<file path="config.mk">
export PLATFORM = ihp-sg13g2
export DESIGN_NAME = pc_sequencer
export DESIGN_NICKNAME = d
export VERILOG_FILES = /design/src/rtl/pc_sequencer.sv
export SDC_FILE = /design/constraint.sdc
export NUM_CORES = 1
export LEC_CHECK = 0
export BUFFER_PORTS_ARGS = -buffer_cell sg13g2_buf_4
export CELL_PAD_IN_SITES_DETAIL_PLACEMENT = 1
export CELL_PAD_IN_SITES_GLOBAL_PLACEMENT = 2
export CORE_ASPECT_RATIO = 2
export CORE_MARGIN = 20
export CORE_UTILIZATION = 38
export CTS_CLUSTER_SIZE = 7
export DETAILED_ROUTE_END_ITERATION = 6
export PLACE_DENSITY_LB_ADDON = 0.12
export SLEW_MARGIN = 10
export SYNTH_ARGS = -nofsm -noshare
export SYNTH_HDL_FRONTEND = slang
export SYNTH_SLANG_ARGS = --single-unit
</file>
<file path="constraint.sdc">
create_clock -name clk -period 3.5 [get_ports clk]
set_input_delay 0.35 -clock clk [delete_from_list [all_inputs] [get_ports clk]]
set_output_delay 0.35 -clock clk [all_outputs]
set_load 0.02 [all_outputs]
</file>
<file path="src/rtl/pc_sequencer.sv">
// Fetch-address sequencer: PCBack/PCFront pair with one delay slot, hazard stalls,
// pending-target capture during stalls, and a registered nullify marker for IF/ID.
module pc_sequencer #(
    parameter logic [31:0] RESET_PC = 32'd0,
    parameter logic [31:0] STEP     = 32'd4
) (
    input  logic        clk,
    input  logic        reset,
    input  logic        le,
    input  logic        br_taken,
    input  logic [31:0] br_target,
    input  logic        nullify_req,
    output logic [31:0] pc_back,
    output logic [31:0] pc_front,
    output logic [31:0] pc_front_in,
    output logic        fetch_valid,
    output logic        squash_if,
    output logic        stalled
);

    localparam logic [1:0] FILL  = 2'd0;
    localparam logic [1:0] RUN   = 2'd1;
    localparam logic [1:0] STALL = 2'd2;

    logic [1:0]  state;
    logic [31:0] pend_target;
    logic        pend_valid;
    logic [31:0] eff_target;

    assign eff_target = {br_target[31:2], 2'b00};

    // A branch resolving this cycle beats one remembered from an earlier stall.
    always_comb begin
        pc_front_in = pc_front + STEP;
        if (br_taken) begin
            pc_front_in = eff_target;
        end else if (pend_valid) begin
            pc_front_in = pend_target;
        end
    end

    always_ff @(posedge clk) begin
        if (reset) begin
            pc_back     <= RESET_PC;
            pc_front    <= RESET_PC + STEP;
            pend_target <= '0;
            pend_valid  <= 1'b0;
            squash_if   <= 1'b0;
            state       <= FILL;
        end else if (le) begin
            pc_back    <= pc_front;
            pc_front   <= pc_front_in;
            pend_valid <= 1'b0;
            squash_if  <= nullify_req;
            state      <= RUN;
        end else begin
            // PCs hold; a branch resolved while stalled must survive until release.
            if (br_taken) begin
                pend_target <= eff_target;
                pend_valid  <= 1'b1;
            end
            if (state != FILL) begin
                state <= STALL;
            end
        end
    end

    assign fetch_valid = (state != FILL);
    assign stalled     = (state == STALL);

endmodule

</file>
<file path="ihp-sg13g2_excerpts/config.mk">
# Excerpt of ihp-sg13g2/config.mk
# A value set with ?= is a default, which the design's own settings replace.
export DONT_USE_CELLS += \
sg13g2_lgcp_1 \
sg13g2_sighold \
sg13g2_slgcp_1 \
sg13g2_dfrbp_2
export MIN_ROUTING_LAYER    ?= Metal2
export MAX_ROUTING_LAYER    ?= Metal5
</file>
<file path="ihp-sg13g2_excerpts/tech.lef">
# Excerpt of ihp-sg13g2/lef/sg13g2_tech.lef
LAYER Metal2
  TYPE ROUTING ;
  DIRECTION VERTICAL ;
  PITCH 0.48 ;
  WIDTH 0.20 ;
END Metal2
LAYER Metal3
  TYPE ROUTING ;
  DIRECTION HORIZONTAL ;
  PITCH 0.42 ;
  WIDTH 0.20 ;
END Metal3
LAYER Metal4
  TYPE ROUTING ;
  DIRECTION VERTICAL ;
  PITCH 0.48 ;
  WIDTH 0.20 ;
END Metal4
LAYER Metal5
  TYPE ROUTING ;
  DIRECTION HORIZONTAL ;
  PITCH 0.42 ;
  WIDTH 0.20 ;
END Metal5
# Excerpt of ihp-sg13g2/lef/sg13g2_stdcell.lef
SITE CoreSite
  CLASS CORE ;
  SIZE 0.48 BY 3.78 ;
END CoreSite
</file>
<file path="ihp-sg13g2_excerpts/setRC.tcl">
# Excerpt of ihp-sg13g2/setRC.tcl
# kohm/um and pF/um, for estimates until the routed wires are extracted.
set_layer_rc -layer Metal2 -resistance 2.53519E-03 -capacitance 1.69121E-04
set_layer_rc -layer Metal3 -resistance 1.54329E-03 -capacitance 1.82832E-04
set_layer_rc -layer Metal4 -resistance 6.31424E-04 -capacitance 1.66454E-04
set_layer_rc -layer Metal5 -resistance 6.84051E-04 -capacitance 8.57431E-05
set_wire_rc -signal -resistance 2.07259E-03 -capacitance 1.73072E-04
set_wire_rc -clock -resistance 2.48603E-03 -capacitance 1.44812E-04
</file>
<file path="ihp-sg13g2_excerpts/cells.lib">
/* Excerpt of the cell library that the flow read, with its values unchanged. It holds, for a
   selection of cell families, the type with the most instances after synthesis (run 1). Some cells
   of the worst setup path after layout (run 1) are included. Delay tables are given for some arcs
   of that path, cut to the rows and columns near its slews and loads. Where several tables fit an
   arc's edges, the slowest sets its delay; tables that set no delay on this path are left out.
   Other cells, attributes and tables are omitted. */
/* ihp-sg13g2/lib/sg13g2_stdcell_typ_1p20V_25C.lib */
library (sg13g2_stdcell_typ_1p20V_25C) {
  delay_model : table_lookup;
  capacitive_load_unit (1,pf);
  leakage_power_unit : "1pW";
  time_unit : "1ns";
  voltage_unit : "1V";
  nom_temperature : 25;
  nom_voltage : 1.2;
  operating_conditions (sg13g2_stdcell_typ_1p20V_25C) {
    process : 1;
    temperature : 25;
    voltage : 1.2;
  }
  lu_table_template (TIMING_DELAY_7x7ds1) {
    variable_1 : input_net_transition;
    variable_2 : total_output_net_capacitance;
  }
  cell (sg13g2_a21oi_1) {
    area : 9.072;
    cell_leakage_power : 114.477;
    pin (Y) {
      direction : "output";
      function : "!((A1*A2)+B1)";
    }
    pin (A1) {
      direction : "input";
      capacitance : 0.00301392;
    }
    pin (A2) {
      direction : "input";
      capacitance : 0.00304949;
    }
    pin (B1) {
      direction : "input";
      capacitance : 0.00287829;
    }
  }
  cell (sg13g2_buf_1) {
    area : 7.2576;
    cell_leakage_power : 110.317;
    pin (X) {
      direction : "output";
      function : "A";
      timing () {
        related_pin : "A";
        timing_sense : positive_unate;
        timing_type : combinational;
        cell_rise (TIMING_DELAY_7x7ds1) {
          index_1 ("0.0186, 0.0966, 0.174, 0.3294, 0.6408");
          index_2 ("0.0234, 0.039, 0.0648, 0.108");
          values ( \
            "0.115315, 0.158891, 0.230819, 0.350969", \
            "0.149228, 0.192875, 0.26469, 0.385024", \
            "0.170779, 0.214343, 0.286279, 0.406452", \
            "0.202704, 0.246186, 0.317797, 0.437829", \
            "0.249008, 0.292117, 0.363637, 0.483223" \
          );
        }
        cell_fall (TIMING_DELAY_7x7ds1) {
          index_1 ("0.0186, 0.0966");
          index_2 ("0.039, 0.0648");
          values ( \
            "0.142774, 0.200168", \
            "0.177085, 0.234525" \
          );
        }
      }
    }
    pin (A) {
      direction : "input";
      capacitance : 0.00226339;
    }
  }
  cell (sg13g2_dfrbpq_1) {
    area : 48.9888;
    cell_leakage_power : 510.516;
    pin (Q) {
      direction : "output";
      function : "IQ";
      timing () {
        related_pin : "CLK";
        timing_sense : non_unate;
        timing_type : rising_edge;
        cell_rise (TIMING_DELAY_7x7ds1) {
          index_1 ("0.0186, 0.0966");
          index_2 ("0.039, 0.0648");
          values ( \
            "0.264872, 0.336742", \
            "0.303134, 0.374646" \
          );
        }
      }
    }
    pin (CLK) {
      direction : "input";
      capacitance : 0.00276968;
    }
    pin (D) {
      direction : "input";
      capacitance : 0.00141962;
    }
    pin (RESET_B) {
      direction : "input";
      capacitance : 0.00508666;
    }
    ff (IQ,IQN) {
      clear : "RESET_B'";
      clocked_on : "CLK";
      next_state : "D";
    }
  }
  cell (sg13g2_nand2_1) {
    area : 7.2576;
    cell_leakage_power : 81.2456;
    pin (Y) {
      direction : "output";
      function : "!(A*B)";
    }
    pin (A) {
      direction : "input";
      capacitance : 0.00288593;
    }
    pin (B) {
      direction : "input";
      capacitance : 0.00297812;
    }
  }
  cell (sg13g2_nand4_1) {
    area : 10.8864;
    pin (Y) {
      direction : "output";
      function : "!(A*B*C*D)";
      timing () {
        related_pin : "D";
        timing_sense : negative_unate;
        timing_type : combinational;
        cell_fall (TIMING_DELAY_7x7ds1) {
          index_1 ("0.0966, 0.174");
          index_2 ("0.001, 0.0234");
          values ( \
            "0.108794, 0.289985", \
            "0.1265, 0.313436" \
          );
        }
      }
    }
    pin (A) {
      direction : "input";
      capacitance : 0.00287103;
    }
    pin (B) {
      direction : "input";
      capacitance : 0.00301034;
    }
    pin (C) {
      direction : "input";
      capacitance : 0.00302907;
    }
    pin (D) {
      direction : "input";
      capacitance : 0.00299934;
    }
  }
  cell (sg13g2_nor3_2) {
    area : 16.3296;
    pin (Y) {
      direction : "output";
      function : "!(A+B+C)";
      timing () {
        related_pin : "B";
        timing_sense : negative_unate;
        timing_type : combinational;
        cell_rise (TIMING_DELAY_7x7ds1) {
          index_1 ("0.174, 0.3294, 0.6408");
          index_2 ("0.001, 0.0468");
          values ( \
            "0.103805, 0.324675", \
            "0.121817, 0.374676", \
            "0.144463, 0.459076" \
          );
        }
      }
    }
    pin (A) {
      direction : "input";
      capacitance : 0.00575969;
    }
    pin (B) {
      direction : "input";
      capacitance : 0.0057518;
    }
    pin (C) {
      direction : "input";
      capacitance : 0.00557185;
    }
  }
  cell (sg13g2_o21ai_1) {
    area : 9.072;
    pin (Y) {
      direction : "output";
      function : "!((A1+A2)*B1)";
      timing () {
        related_pin : "A2";
        timing_sense : negative_unate;
        timing_type : combinational;
        cell_rise (TIMING_DELAY_7x7ds1) {
          index_1 ("0.0186, 0.0966");
          index_2 ("0.001, 0.0234, 0.039");
          values ( \
            "0.0584838, 0.216364, 0.323736", \
            "0.0878974, 0.251992, 0.359716" \
          );
        }
      }
    }
    pin (A1) {
      direction : "input";
      capacitance : 0.00337155;
    }
    pin (A2) {
      direction : "input";
      capacitance : 0.0033406;
    }
    pin (B1) {
      direction : "input";
      capacitance : 0.00320963;
    }
  }
  cell (sg13g2_xor2_1) {
    area : 14.5152;
    pin (X) {
      direction : "output";
      function : "(A^B)";
      timing () {
        related_pin : "B";
        timing_sense : positive_unate;
        timing_type : combinational;
        when : "!A";
        cell_fall (TIMING_DELAY_7x7ds1) {
          index_1 ("0.0966, 0.174, 0.3294");
          index_2 ("0.001, 0.0234");
          values ( \
            "0.112178, 0.174534", \
            "0.133433, 0.197358", \
            "0.163567, 0.230612" \
          );
        }
      }
    }
    pin (A) {
      direction : "input";
      capacitance : 0.00574527;
    }
    pin (B) {
      direction : "input";
      capacitance : 0.00513561;
    }
  }
}
</file>
# After elaboration in Yosys (flattened, before gate mapping)
# Index checks and enable logic that the tools add are counted.
[op_classes]
n_lt_le_gt_ge = 0
n_eq_ne = 1
n_addsub = 1
multipliers = 0
mux = 4
n_bitwise = 1
shifts = 0
reduce_logical = 4
div = 0
[ops]
columns = ["op", "n"]
rows = [
  ["$mux W32", 2],
  ["$add A32 B3 Y32 const B", 1],
  ["$reduce_bool A2 Y1", 2],
  ["$eq A2 B2 Y1 const B", 1],
  ["$mux W1", 2],
  ["$reduce_and A2 Y1", 1],
  ["$reduce_or A2 Y1", 1],
  ["$not A1 Y1", 1],
]
[totals]
n_memories = 0
regBits = 98
mem_bits_ro = 0
inputBits = 37
latchBits = 0
mem_bits_rw = 0

# Depth between registers and ports, before layout
# Gate-level depths: netlist (run 1).
[depth]
ltp_word = 3
ltp_mapped = 8
ltp_nobuf = 5

# Worst setup path after synthesis (run 1)
# OpenSTA, ideal clock, no wires.
[synth_timing]
path_kind = "reg-to-output"
from = "register pc_front[2]"
to = "output pc_front_in[22]"
t_required_ps = 3150
path_buffers = 3
path_stages_with_launch = 9
arrival_time_ps = 1359
path_slack_ps = 1791
cell_sequence = "dfrbpq_1 buf_16 nand4_1 buf_4 nor3_2 buf_8 nand3_1 xor2_1 o21ai_1"
[synth_via]
elab_chain_len = 3
[synth_lines]
columns = ["item", "line", "source"]
rows = [
  ["start, declared", "14", "output logic [31:0] pc_front,"],
  ["start signal, assigned", "45", "pc_front <= RESET_PC + STEP;"],
  ["start signal, assigned", "52", "pc_front <= pc_front_in;"],
  ["$add A32 B3 Y32", "34", "pc_front_in = pc_front + STEP;"],
  ["$mux W32", "37", "end else if (pend_valid) begin"],
  ["$mux W32", "35", "if (br_taken) begin"],
  ["end, declared", "15", "output logic [31:0] pc_front_in,"],
]
# No other way between the ends.

# Final worst setup path (run 1)
[layout_timing]
from = "register pc_front[3]"
to = "output pc_front_in[27]"
# Same word-level chain as after synthesis.

# Cells and area after synthesis (run 1), for the excerpt's cell types
[synth_cell_usage]
columns = ["cell_type", "n", "area_um2"]
rows = [
  ["nand2_1", 159, 1154.0],
  ["dfrbpq_1", 98, 4800.9],
  ["a21oi_1", 91, 825.6],
  ["buf_1", 50, 362.9],
  ["o21ai_1", 39, 353.8],
  ["nand4_1", 16, 174.2],
  ["xor2_1", 9, 130.6],
  ["nor3_2", 1, 16.3],
  ["other types (29)", 233, 2610.1],
  ["all cells", 696, 10428.3],
]

# Slew, load and delay along the final worst setup path (run 1)
# Loads are pin plus wire capacitance. Wire resistance can move a delay away from a plain table lookup.
[layout_launch]
path_kind = "reg-to-output"
launch_clk_at_ns = 0.2959
[layout_arcs]
columns = ["cell_type", "pins", "edges", "input_wire_delay_ns", "input_slew_ns", "fanout", "output_load_pF", "arc_delay_ns"]
rows = [
  ["dfrbpq_1", "CLK->Q", "rise->rise", 0.0000, 0.0292, 8, 0.0443, 0.2840],
  ["nand4_1", "B->Y", "rise->fall", 0.0015, 0.1843, 1, 0.0036, 0.1400],
  ["buf_1", "A->X", "fall->fall", 0.0000, 0.0951, 8, 0.0600, 0.2226],
  ["nor3_2", "B->Y", "fall->rise", 0.0007, 0.1895, 4, 0.0228, 0.2124],
  ["buf_1", "A->X", "rise->rise", 0.0003, 0.1921, 8, 0.0377, 0.2140],
  ["buf_1", "A->X", "rise->rise", 0.0002, 0.1596, 7, 0.0394, 0.2108],
  ["nand4_1", "D->Y", "rise->fall", 0.0014, 0.1662, 2, 0.0145, 0.2367],
  ["xor2_1", "B->X", "fall->fall", 0.0002, 0.2083, 1, 0.0044, 0.1498],
  ["o21ai_1", "A2->Y", "fall->rise", 0.0000, 0.0770, 1, 0.0066, 0.1213],
  ["buf_4", "A->X", "rise->rise", 0.0001, 0.1058, 1, 0.0227, 0.1340],
]
[layout_path_end]
arrival_time_ns = 2.2261
t_required_ns = 3.1500
path_slack_ns = 0.9239

==> results.md, run 1 <==
- Die area: approximately 43,000 um2
- Unrepaired setup endpoints after global routing: no
- Yosys Warn Count: 1
- Setup tns final: 0 ns
- Dpl hpwl: ~22 mm
- #FFs+latches synth: between 90 and 100
- Synth top area cells: dfrbpq_1 46%, nand2_1 11%, a21oi_1 7.9%
- CTS tree: built
- Max-fanout violation count: 1
- Area occupied by multi-input gates: between 4000 and 5000 um2
- Clk sink count: 98
- Status: finished with violations
- Antenna diode count: 0
- Placed cells: around 920
- Setup CP Type: flop to output pin
- Part of the Yosys area used for sequential elements: a little under half
- Slew Viols, Final: 0
- Latest clock arrival within the worst-skew pair: around 0.3 ns
- Post-Layout Cell Count: about 960
- CP max FO: 8
- Synth Cell Area: around 10,000 um2
- Resized Gates After CTS: 0
- Setup crit end kind: output pin
- PortBufs: about 130
- Design area: around 14,000 um2
- Post-Syn Instances: 696
- Hold buffers post-CTS: 0
- Final Wtd Congestion: between 0.5 and 0.6
- First-pass GRT wire length: between 40 and 50 mm
- TritonRoute pass-1 iters: 4
- Initial antenna violation count: 0
- Die Y-Extent: roughly 270 um
- Core Box Area: between 20,000 and 30,000 um2
- Area Overhead vs Synth: 30.69%
- Final WL: 27.44 mm
- DRT iter0 DRCs: 278
- Maxcap violations: 0
- GRT Total Usage: 8.659%
- Worst path arrival time: 2.23 ns
- Avg Cell Area, Syn: 14.98 um2
- Kind of path behind the tightest hold check: input port to flop
- Power per cell area: between 200 and 250 nW/um2
- Violated checks: max-fanout violations
- WL/cell: roughly 29 um
- Final ANT Viol Nets: 0
- Final Core Density: between 50% and 60%
- Synth cell count leaders: 159 x nand2_1, 98 x dfrbpq_1, 91 x a21oi_1, 50 x buf_1, 39 x o21ai_1
- Slew @ Worst Pin: 0.4214 ns
- Synth cell types: 37
- Main synth FF type: dfrbpq_1
- Row count: 61
- Cell accounting for the most synthesized area: dfrbpq_1
- Die X: approximately 160 um
- Min Hold Slack: roughly 0.22 ns
- Peak Freq: ~390 MHz
- Clk root buf: buf_8
- Share of cells above drive strength 1: around 17%
- WP data required: ~3.2 ns
- Filler cell count: 1,922
- FF+latch area: just under 5000 um2
- Remaining DRCs: 0
- # setup viols final: 0
- CTS Buffer Depth: 2
- Largest net degree at the start of global routing: 17
- Post-route minimum period: 2.576 ns
- Initial Util: between 30% and 40%
- Startpoint types: flop
- I/O pin count: between 100 and 150
- DR vias: between 5,000 and 6,000
- Worst-path clk slew: 0.03 ns
- Static Leak: 0.8112 uW
- Clock skew: roughly 0.010 ns
- Max-slew headroom: a little over 80%
- Vias in the first global route: 5,735
- Setup Buffers After CTS: 0
- Num CTS Buffers: 17
- # Taps: 0
- Worst VDD drop: roughly 3.6 mV
- Most frequent cell after synthesis: nand2_1
- Area after DPL: 12,800 um2
- Global route total overflow: 0
- Final period util: between 70% and 80%
- Fin. Hold Viols: 0
- Via/cell ratio: 5.756
- Share of the synthesized area in the top cell type: ~46%
- Fin nets: between 900 and 1,000
- Htree depth: 4
==> routing by layer <==
| layer | share of wire (%) | wire, um | global-route usage (%) | vias to the layer above |
|---|---|---|---|---|
| Metal3 | 42 | 11520 | 12.91 | 90 |
| Metal5 | 0 | 0 | 0 | - |
| Metal2 | 55 | 15170 | 22.45 | 2551 |
| Metal1 | - | - | - | 2856 |
| Metal4 | 2.7 | 749 | 0.1747 | 0 |
==> cell type report <==
| type | count | area share, % |
|---|---|---|
| clock buffer | 17 | 5.498 |
| clock inverter | 14 | 0.5591 |
| timing repair buffer | 203 | 17.89 |
| multi-input combinational | 506 | 34.85 |
| inverter | 19 | 0.7588 |
| tie | 98 | 5.218 |
| sequential | 98 | 35.22 |
==> cell families after synthesis <==
| group | Yosys count | synth area share, % |
|---|---|---|
| buffers and inverters | 91 | 8.351 |
| multiplexers | 13 | 2.262 |
| AO/OA/AOI/OAI | 169 | 15.86 |
| flip-flops | 98 | 46.04 |
| AND/OR/NAND/NOR | 305 | 24.78 |
| other | 1 | 0.06959 |
| XOR/XNOR | 19 | 2.645 |
==> metrics by stage <==
| stage | power, uW | setup slack, ns |
|---|---|---|
| after global placement | 1930 | 1.288 |
| after global routing | 3095 | 0.7266 |
| final | 2986 | 0.9239 |
| after floorplan | 1796 | 1.791 |
| after detailed placement | 1937 | 1.251 |
| after CTS | 3015 | 0.8975 |
==> where the power goes <==
group          internal (uW)  total (uW)  switching (uW)
clock                    697        1060             367
combinational            130         314             183
sequential              1570        1610            33.4
total                   2400        2990             584
==> sequential cells by signal, summed over array words and instances (netlist names) <==
register	count
squash_if	1
pc_back	32
pend_valid	1
pc_front	32
pend_target	30
state	2
==> cells in the final DEF, fill, tap and decap left out <==
master	n
tiehi	98
a22oi_1	22
nand3b_1	6
buf_1	70
mux2_1	13
or4_1	3
or3_2	1
buf_4	133
a221oi_1	7
and3_1	1
nor4_2	3
dfrbpq_1	98
nand3_1	30
nor2_2	1
a21oi_1	91
a21oi_2	4
and2_1	14
nor3_1	15
nand2_2	1
xor2_1	9
or3_1	4
and4_1	3
nand4_1	16
buf_16	16
nor3_2	1
nor2_1	30
buf_8	1
nor4_1	2
a21o_1	6
inv_1	33
or2_1	5
xnor2_1	10
nor2b_1	9
o21ai_1	39
nand2b_1	1
nand2_1	159
==> worst max-delay path: stages, from the launching register on <==
cell and delay (ns):
dfrbpq_1 0.28, nand4_1 0.14, buf_1 0.22, nor3_2 0.21, buf_1 0.21, buf_1 0.21, nand4_1 0.24, xor2_1 0.15
o21ai_1 0.12, buf_4 0.13
==> final timing paths <==
path	from	end	slack [ns]	cells after the start
min reg2reg	pend_target[19]$_SDFFE_PP0P_	pend_target[19]$_SDFFE_PP0P_	0.30	2
min	br_target[13]	pend_target[13]$_SDFFE_PP0P_	0.22	3
max	pc_front[3]$_SDFFE_PP0P_	pc_front_in[27]	0.92	9
max reg2reg	pc_front[3]$_SDFFE_PP0P_	pc_front[27]$_SDFFE_PP0P_	1.60	8
No activity file was read; power rests on OpenSTA's default activity.
==> inputs of run 2 (changes only) <==
CORE_UTILIZATION = 35   (was 38)
clock period = 2.4 ns   (was 3.5 ns; I/O delays follow)
==> results.md, run 2 (synthesis gave the netlist of run 1 again) <==
- Setup Buffers After CTS: 0 (unchanged)
- Via/cell ratio: 5.744 (-0.20%)
- Max-fanout violation count: 1 (unchanged)
- Static Leak: 0.9385 uW (+16%)
- Dpl hpwl: 22.30 mm (+1.4%)
- DRT iter0 DRCs: 217 (-22%)
- Setup crit end kind: output pin
- Initial Util: 36.06% (-2.7 points)
- Maxcap violations: 0 (unchanged)
- Worst path arrival time: 1.99 ns (-0.24 ns)
- CTS tree: built
- Post-route minimum period: 2.228 ns
- Global route total overflow: 0 (unchanged)
- Antenna diode count: 0 (unchanged)
- Worst VDD drop: 10.77 mV (+200%)
- Status: finished with violations
- Share of cells above drive strength 1: 16.84% (-0.019 points)
- Reg2Reg Launch Point: pc_front[3]$_SDFFE_PP0P_
- Worst hold start: br_target[12]
- Initial antenna violation count: 0 (unchanged)
- Vias in the first global route: 5,823 (+1.5%)
- CP max FO: 8 (unchanged)
- Die area: 46,040 um2 (+6.8%)
- Htree depth: 4 (unchanged)
- Largest regs: pc_back (32), pc_front (32), pend_target (30)
- Min Hold Slack: 0.1117 ns (-0.1117 ns)
- Setup CP Type: flop to output pin
- Die Y-Extent: 284.1 um (+3.6%)
- Final WL: 27.41 mm (-0.11%)
- Most frequent cells in the layout: 159 x nand2_1, 133 x buf_4, 98 x dfrbpq_1, 98 x tiehi, 91 x a21oi_1
- Pint: 3503 uW (+46%)
- Setup tns final: 0 ns (unchanged)
- PortBufs: 133 (unchanged)
- FF-to-FF path depth: 6 (-2)
- Peak Freq: around 450 MHz
- Largest net degree at the start of global routing: 17 (unchanged)
- Latest clock arrival within the worst-skew pair: 0.31 ns (about the same)
- Metal4 Wirelength: 446 um (-40%)
- Power per cell area: 317.3 nW/um2 (+45%)
- Resized Gates After CTS: 0 (unchanged)
- TritonRoute pass-1 iters: 4 (unchanged)
- I/O pin count: 136 (unchanged)
- Unrepaired setup endpoints after global routing: no
- Remaining DRCs: 0 (unchanged)
- Hold depth: 3 (unchanged)
- Final ANT Viol Nets: 0 (unchanged)
- Reg-to-Reg End: pc_front[14]$_SDFFE_PP0P_
- Kind of path behind the tightest hold check: input port to flop
- First-pass GRT wire length: 41.95 mm (+0.57%)
- Violated checks: max-fanout violations
- Critical Path Slowest Stage Cell: nor4_2
- Final period util: between 90% and 100%
- Final Wtd Congestion: 0.5435 (+3.4%)
- Sequential power share: 53.9% (about the same)
- Slew Viols, Final: 0 (unchanged)
- Fin. Hold Viols: 0 (unchanged)
- Clk sink count: 98 (unchanged)
- Final worst setup slack: 0.1715 ns (-0.7524 ns)
- Fin nets: 987 (+0.71%)
- Area Overhead vs Synth: 31.33%
- Hold path endpoint: pend_target[12]$_SDFFE_PP0P_
- Most common cell after layout, fill and taps aside: nand2_1
- Max incr delay on CP: 0.33 ns (+0.05 ns)
- GRT Total Usage: 8.185% (-0.47 points)
- Core Box Area: 28,920 um2 (+7.5%)
- # Taps: 0 (unchanged)
- Row count: 63 (+3.3%)
- Startpoint types: flop
- Critical path cell sequence: nand4_1 > buf_1 > nor4_2 > nand3_1 > xnor2_1 > o21ai_1 > buf_4
- WL/cell: 28.49 um (-0.84%)
- CTS Buffer Depth: 2 (unchanged)
- Switch Pwr: 842.5 uW (+44%)
- Combinational group share of total power: 10.5% (about the same)
- Clock share of power: 35.6% (about the same)
- Worst-path clk slew: 0.03 ns (about the same)
- Max-slew headroom: 81.00% (-2.2 points)
- Die X: 162.1 um (+3.1%)
- Metal2 wire length: 15.01 mm (-1.1%)
- Hold buffers post-CTS: 0 (unchanged)
- Num CTS Buffers: 17 (unchanged)
- Clock skew: 0.008417 ns (-0.001819 ns)
- Switch share: 19.38% (-0.16 points)
- Total power draw: 4347 uW (+46%)
- DR vias: 5,526 (+0.53%)
- Pre-CTS WS: 0.4784 ns (-0.7731 ns)
- WP data required: 2.16 ns (-0.99 ns)
- Slew @ Worst Pin: 0.4765 ns (+0.05505 ns)
- Clk root buf: buf_8
- # setup viols final: 0 (unchanged)
- Flop2flop setup slack: 0.73 ns (-0.87 ns)
- Routed length on Metal3: 11.95 mm (+3.7%)
run 2: area by class of cell:
cell class,count,area (um2)
multi-input combinational,506,4750
clock inverter,14,76.20
tie,98,711.2
fill,2083,15220
clock buffer,17,749.3
inverter,19,103.4
sequential,98,4801
timing repair buffer,210,2506
run 2: power by group through the flow:
stage          clock network, uW  logic (uW)  registers, uW
2_1_floorplan                  0         252           2370
3_3_place_gp                   0         454           2360
3_5_place_dp                   0         460           2370
4_1_cts                     1580         463           2350
5_1_grt                     1640         507           2350
6_report                    1550         456           2340
run 2: metrics by stage:
stage                     util, %  instances  cell area (um2)
after global placement      44.46        929            12860
after global routing        47.36        962            13700
after detailed placement    44.46        929            12860
final                       47.36        962            13700
after CTS                   47.31        960            13680
after floorplan                 -        793            11130
run 2: critical path: cells and delay by family, from the launching register on:
kind	cells	cell delay, ns
AOI/OAI and AO/OA	1	0.11
buffers and inverters	2	0.37
xor gates and xnor gates	1	0.14
DFF	1	0.28
and+or+nand+nor	3	0.78
run 2: worst max-delay path by stage:
stage	startpoint	endpoint	slack, ns	cells past startpoint
floorplan	pc_front[2]$_SDFFE_PP1P_	pc_front_in[22]	0.80	8
global route	pc_front[8]$_SDFFE_PP0P_	pc_front_in[15]	0.01	7
global placement	pc_front[10]$_SDFFE_PP0P_	pc_front_in[31]	0.55	7
CTS	pc_front[3]$_SDFFE_PP0P_	pc_front_in[15]	0.13	7
detailed placement	pc_front[3]$_SDFFE_PP0P_	pc_front_in[15]	0.48	7
finish	pc_front[3]$_SDFFE_PP0P_	pc_front_in[15]	0.17	7
run 2: routing by layer:
metal   global-route usage, %  part of all wire (%)
Metal2                  21.26                    55
Metal3                  12.38                    44
Metal4                0.08792                   1.6
Metal5                      0                 0.018
==> inputs of run 3 (changes only) <==
CAP_MARGIN = 20   (was unset)
CORE_UTILIZATION = 32   (was 35)
clock period = 1.8 ns   (was 2.4 ns; I/O delays follow)
==> results.md, run 3 (synthesis gave the netlist of run 1 again) <==
- Peak Freq: 568.5 MHz
- Clk root buf: buf_8
- TritonRoute pass-1 iters: 4 (unchanged)
- Die area: 49,510 um2 (+7.5%)
- I/O pin count: 136 (unchanged)
- Post-Layout Cell Count: 1,019 (+5.9%)
- CTS tree: built
- Final Wtd Congestion: 0.5409 (-0.48%)
- Slew @ Worst Pin: 0.4240 ns (-0.05242 ns)
- Latest clock arrival within the worst-skew pair: 0.30 ns (about the same)
- Kind of path behind the tightest hold check: input port to flop
- Unrepaired setup endpoints after global routing: yes
- Clock skew: 0.003916 ns (-0.004501 ns)
- Worst path arrival time: 1.58 ns (-0.41 ns)
- Max incr delay on CP: 0.19 ns (-0.14 ns)
- Die X: 167.7 um (+3.5%)
- Status: finished with violations
- Fin nets: 1,044 (+5.8%)
- Max-fanout violation count: 1 (unchanged)
- Largest net degree at the start of global routing: 17 (unchanged)
- Static Leak: 1.077 uW (+15%)
- Vias in the first global route: 6,051 (+3.9%)
- Initial antenna violation count: 0 (unchanged)
- Largest regs: pc_back (32), pc_front (32), pend_target (30)
- Setup CP Type: flop to output pin
- Most frequent cells in the layout: 158 x nand2_1, 139 x buf_4, 108 x buf_1, 98 x tiehi, 92 x dfrbpq_1
- DR vias: 5,723 (+3.6%)
- Most common cell after layout, fill and taps aside: nand2_1
- Die Y-Extent: 295.3 um (+3.9%)
- Setup tns final: 0 ns (unchanged)
- Via/cell ratio: 5.616 (-2.2%)
- # Taps: 0 (unchanged)
- Post-route minimum period: 1.759 ns
- Total power draw: 5843 uW (+34%)
- WL/cell: 28.72 um (+0.80%)
- Final period util: between 90% and 100%
- Fin. Hold Viols: 0 (unchanged)
- Final ANT Viol Nets: 0 (unchanged)
- CTS Buffer Depth: 2 (unchanged)
- DRT iter0 DRCs: 295 (+36%)
- Share of cells above drive strength 1: 19.82% (+3.0 points)
- Design area: 14,350 um2 (+4.8%)
- # setup viols final: 0 (unchanged)
- Critical path cell sequence: nand4_1 > buf_4 > nor3_2 > buf_8 > nand4_1 > xnor2_1 > o21ai_1 > buf_4
- PortBufs: 133 (unchanged)
- Area Overhead vs Synth: 37.63%
- Remaining DRCs: 0 (unchanged)
- Core Box Area: 31,730 um2 (+9.7%)
- Global route total overflow: 0 (unchanged)
- Row count: 66 (+4.8%)
- Maxcap violations: 0 (unchanged)
- Critical Path Slowest Stage Cell: nand4_1
- Dpl hpwl: 23.28 mm (+4.4%)
- Max-slew headroom: 83.09% (+2.1 points)
- Hold buffers post-CTS: 0 (unchanged)
- Final WL: 29.27 mm (+6.8%)
- Antenna diode count: 0 (unchanged)
- Clk sink count: 98 (unchanged)
- Startpoint types: flop
- Violated checks: max-fanout violations
- Setup crit end kind: output pin
- Area after DPL: 13,050 um2 (+1.5%)
- CP max FO: 7 (-1)
- Htree depth: 4 (unchanged)
- GRT Total Usage: 8.020% (-0.16 points)
- Num CTS Buffers: 17 (unchanged)
- Placed cells: 955 (+2.8%)
- First-pass GRT wire length: 44.39 mm (+5.8%)
- Initial Util: 32.86% (-3.2 points)
- Power per cell area: 407.0 nW/um2 (+28%)
- Slew Viols, Final: 0 (unchanged)
- Worst VDD drop: 7.269 mV (-32%)
- Worst-path clk slew: 0.03 ns (about the same)
- WP data required: 1.62 ns (-0.54 ns)
==> run 3: layout make-up <==
class | count | area, um2
clock buffer | 17 | 749.3
multi-input combinational | 506 | 4795
inverter | 19 | 103.4
clock inverter | 14 | 76.20
sequential | 98 | 4812
timing repair buffer | 267 | 3106
tie | 98 | 711.2
fill | 2294 | 17380
==> run 3: stage by stage <==
stage | setup WS (ns) | hold slack [ns] | util [%]
2_1_floorplan | 0.2615 | 0.2736 | -
3_3_place_gp | 0.1472 | 0.2853 | 41.14
3_5_place_dp | 0.1231 | 0.2924 | 41.14
4_1_cts | -0.01651 | 0.02776 | 44.40
5_1_grt | -0.1290 | 0.01964 | 45.23
6_report | 0.04083 | 0.05037 | 45.23
==> run 3: metal layers <==
metal | track usage (%) | up-vias | share of wire, % | routed length, um
Metal4 | 0 | 2 | 1.8 | 520
Metal1 | - | 2990 | - | -
Metal3 | 11.99 | 82 | 42 | 12430
Metal2 | 21.09 | 2649 | 56 | 16310
Metal5 | 0 | - | 0.010 | 3
==> run 3: timing repair <==
| action | in CTS | in global routing |
|---|---|---|
| resized for setup | 17 | 19 |
| pin swaps | 16 | 24 |
| setup buffers | 17 | 16 |
| setup endpoints to repair | 20 | 18 |
==> run 3: power by group <==
part | internal, uW | switching [uW]
clock | 1350 | 719
sequential | 3060 | 41.4
combinational | 272 | 391
==> run 3: worst max-delay path, delay by kind of cell (launching register included) <==
kind,cells,cell delay (ns)
buffers and inverters,3,0.38
flip-flops,1,0.18
AND/OR/NAND/NOR,3,0.43
AO/OA/AOI/OAI,1,0.13
XOR/XNOR,1,0.14
==> run 3: final timing paths <==
| path | slack [ns] | cells after the start | to | start |
|---|---|---|---|---|
| setup / recovery | 0.04 | 8 | pc_front_in[20] | pc_front[2]$_SDFFE_PP1P_ |
| hold / removal | 0.05 | 3 | pend_target[9]$_SDFFE_PP0P_ | br_target[9] |
| setup reg to reg | 0.41 | 8 | pc_front[31]$_SDFFE_PP0P_ | pc_front[2]$_SDFFE_PP1P_ |
| hold reg to reg | 0.30 | 2 | pend_target[16]$_SDFFE_PP0P_ | pend_target[16]$_SDFFE_PP0P_ |
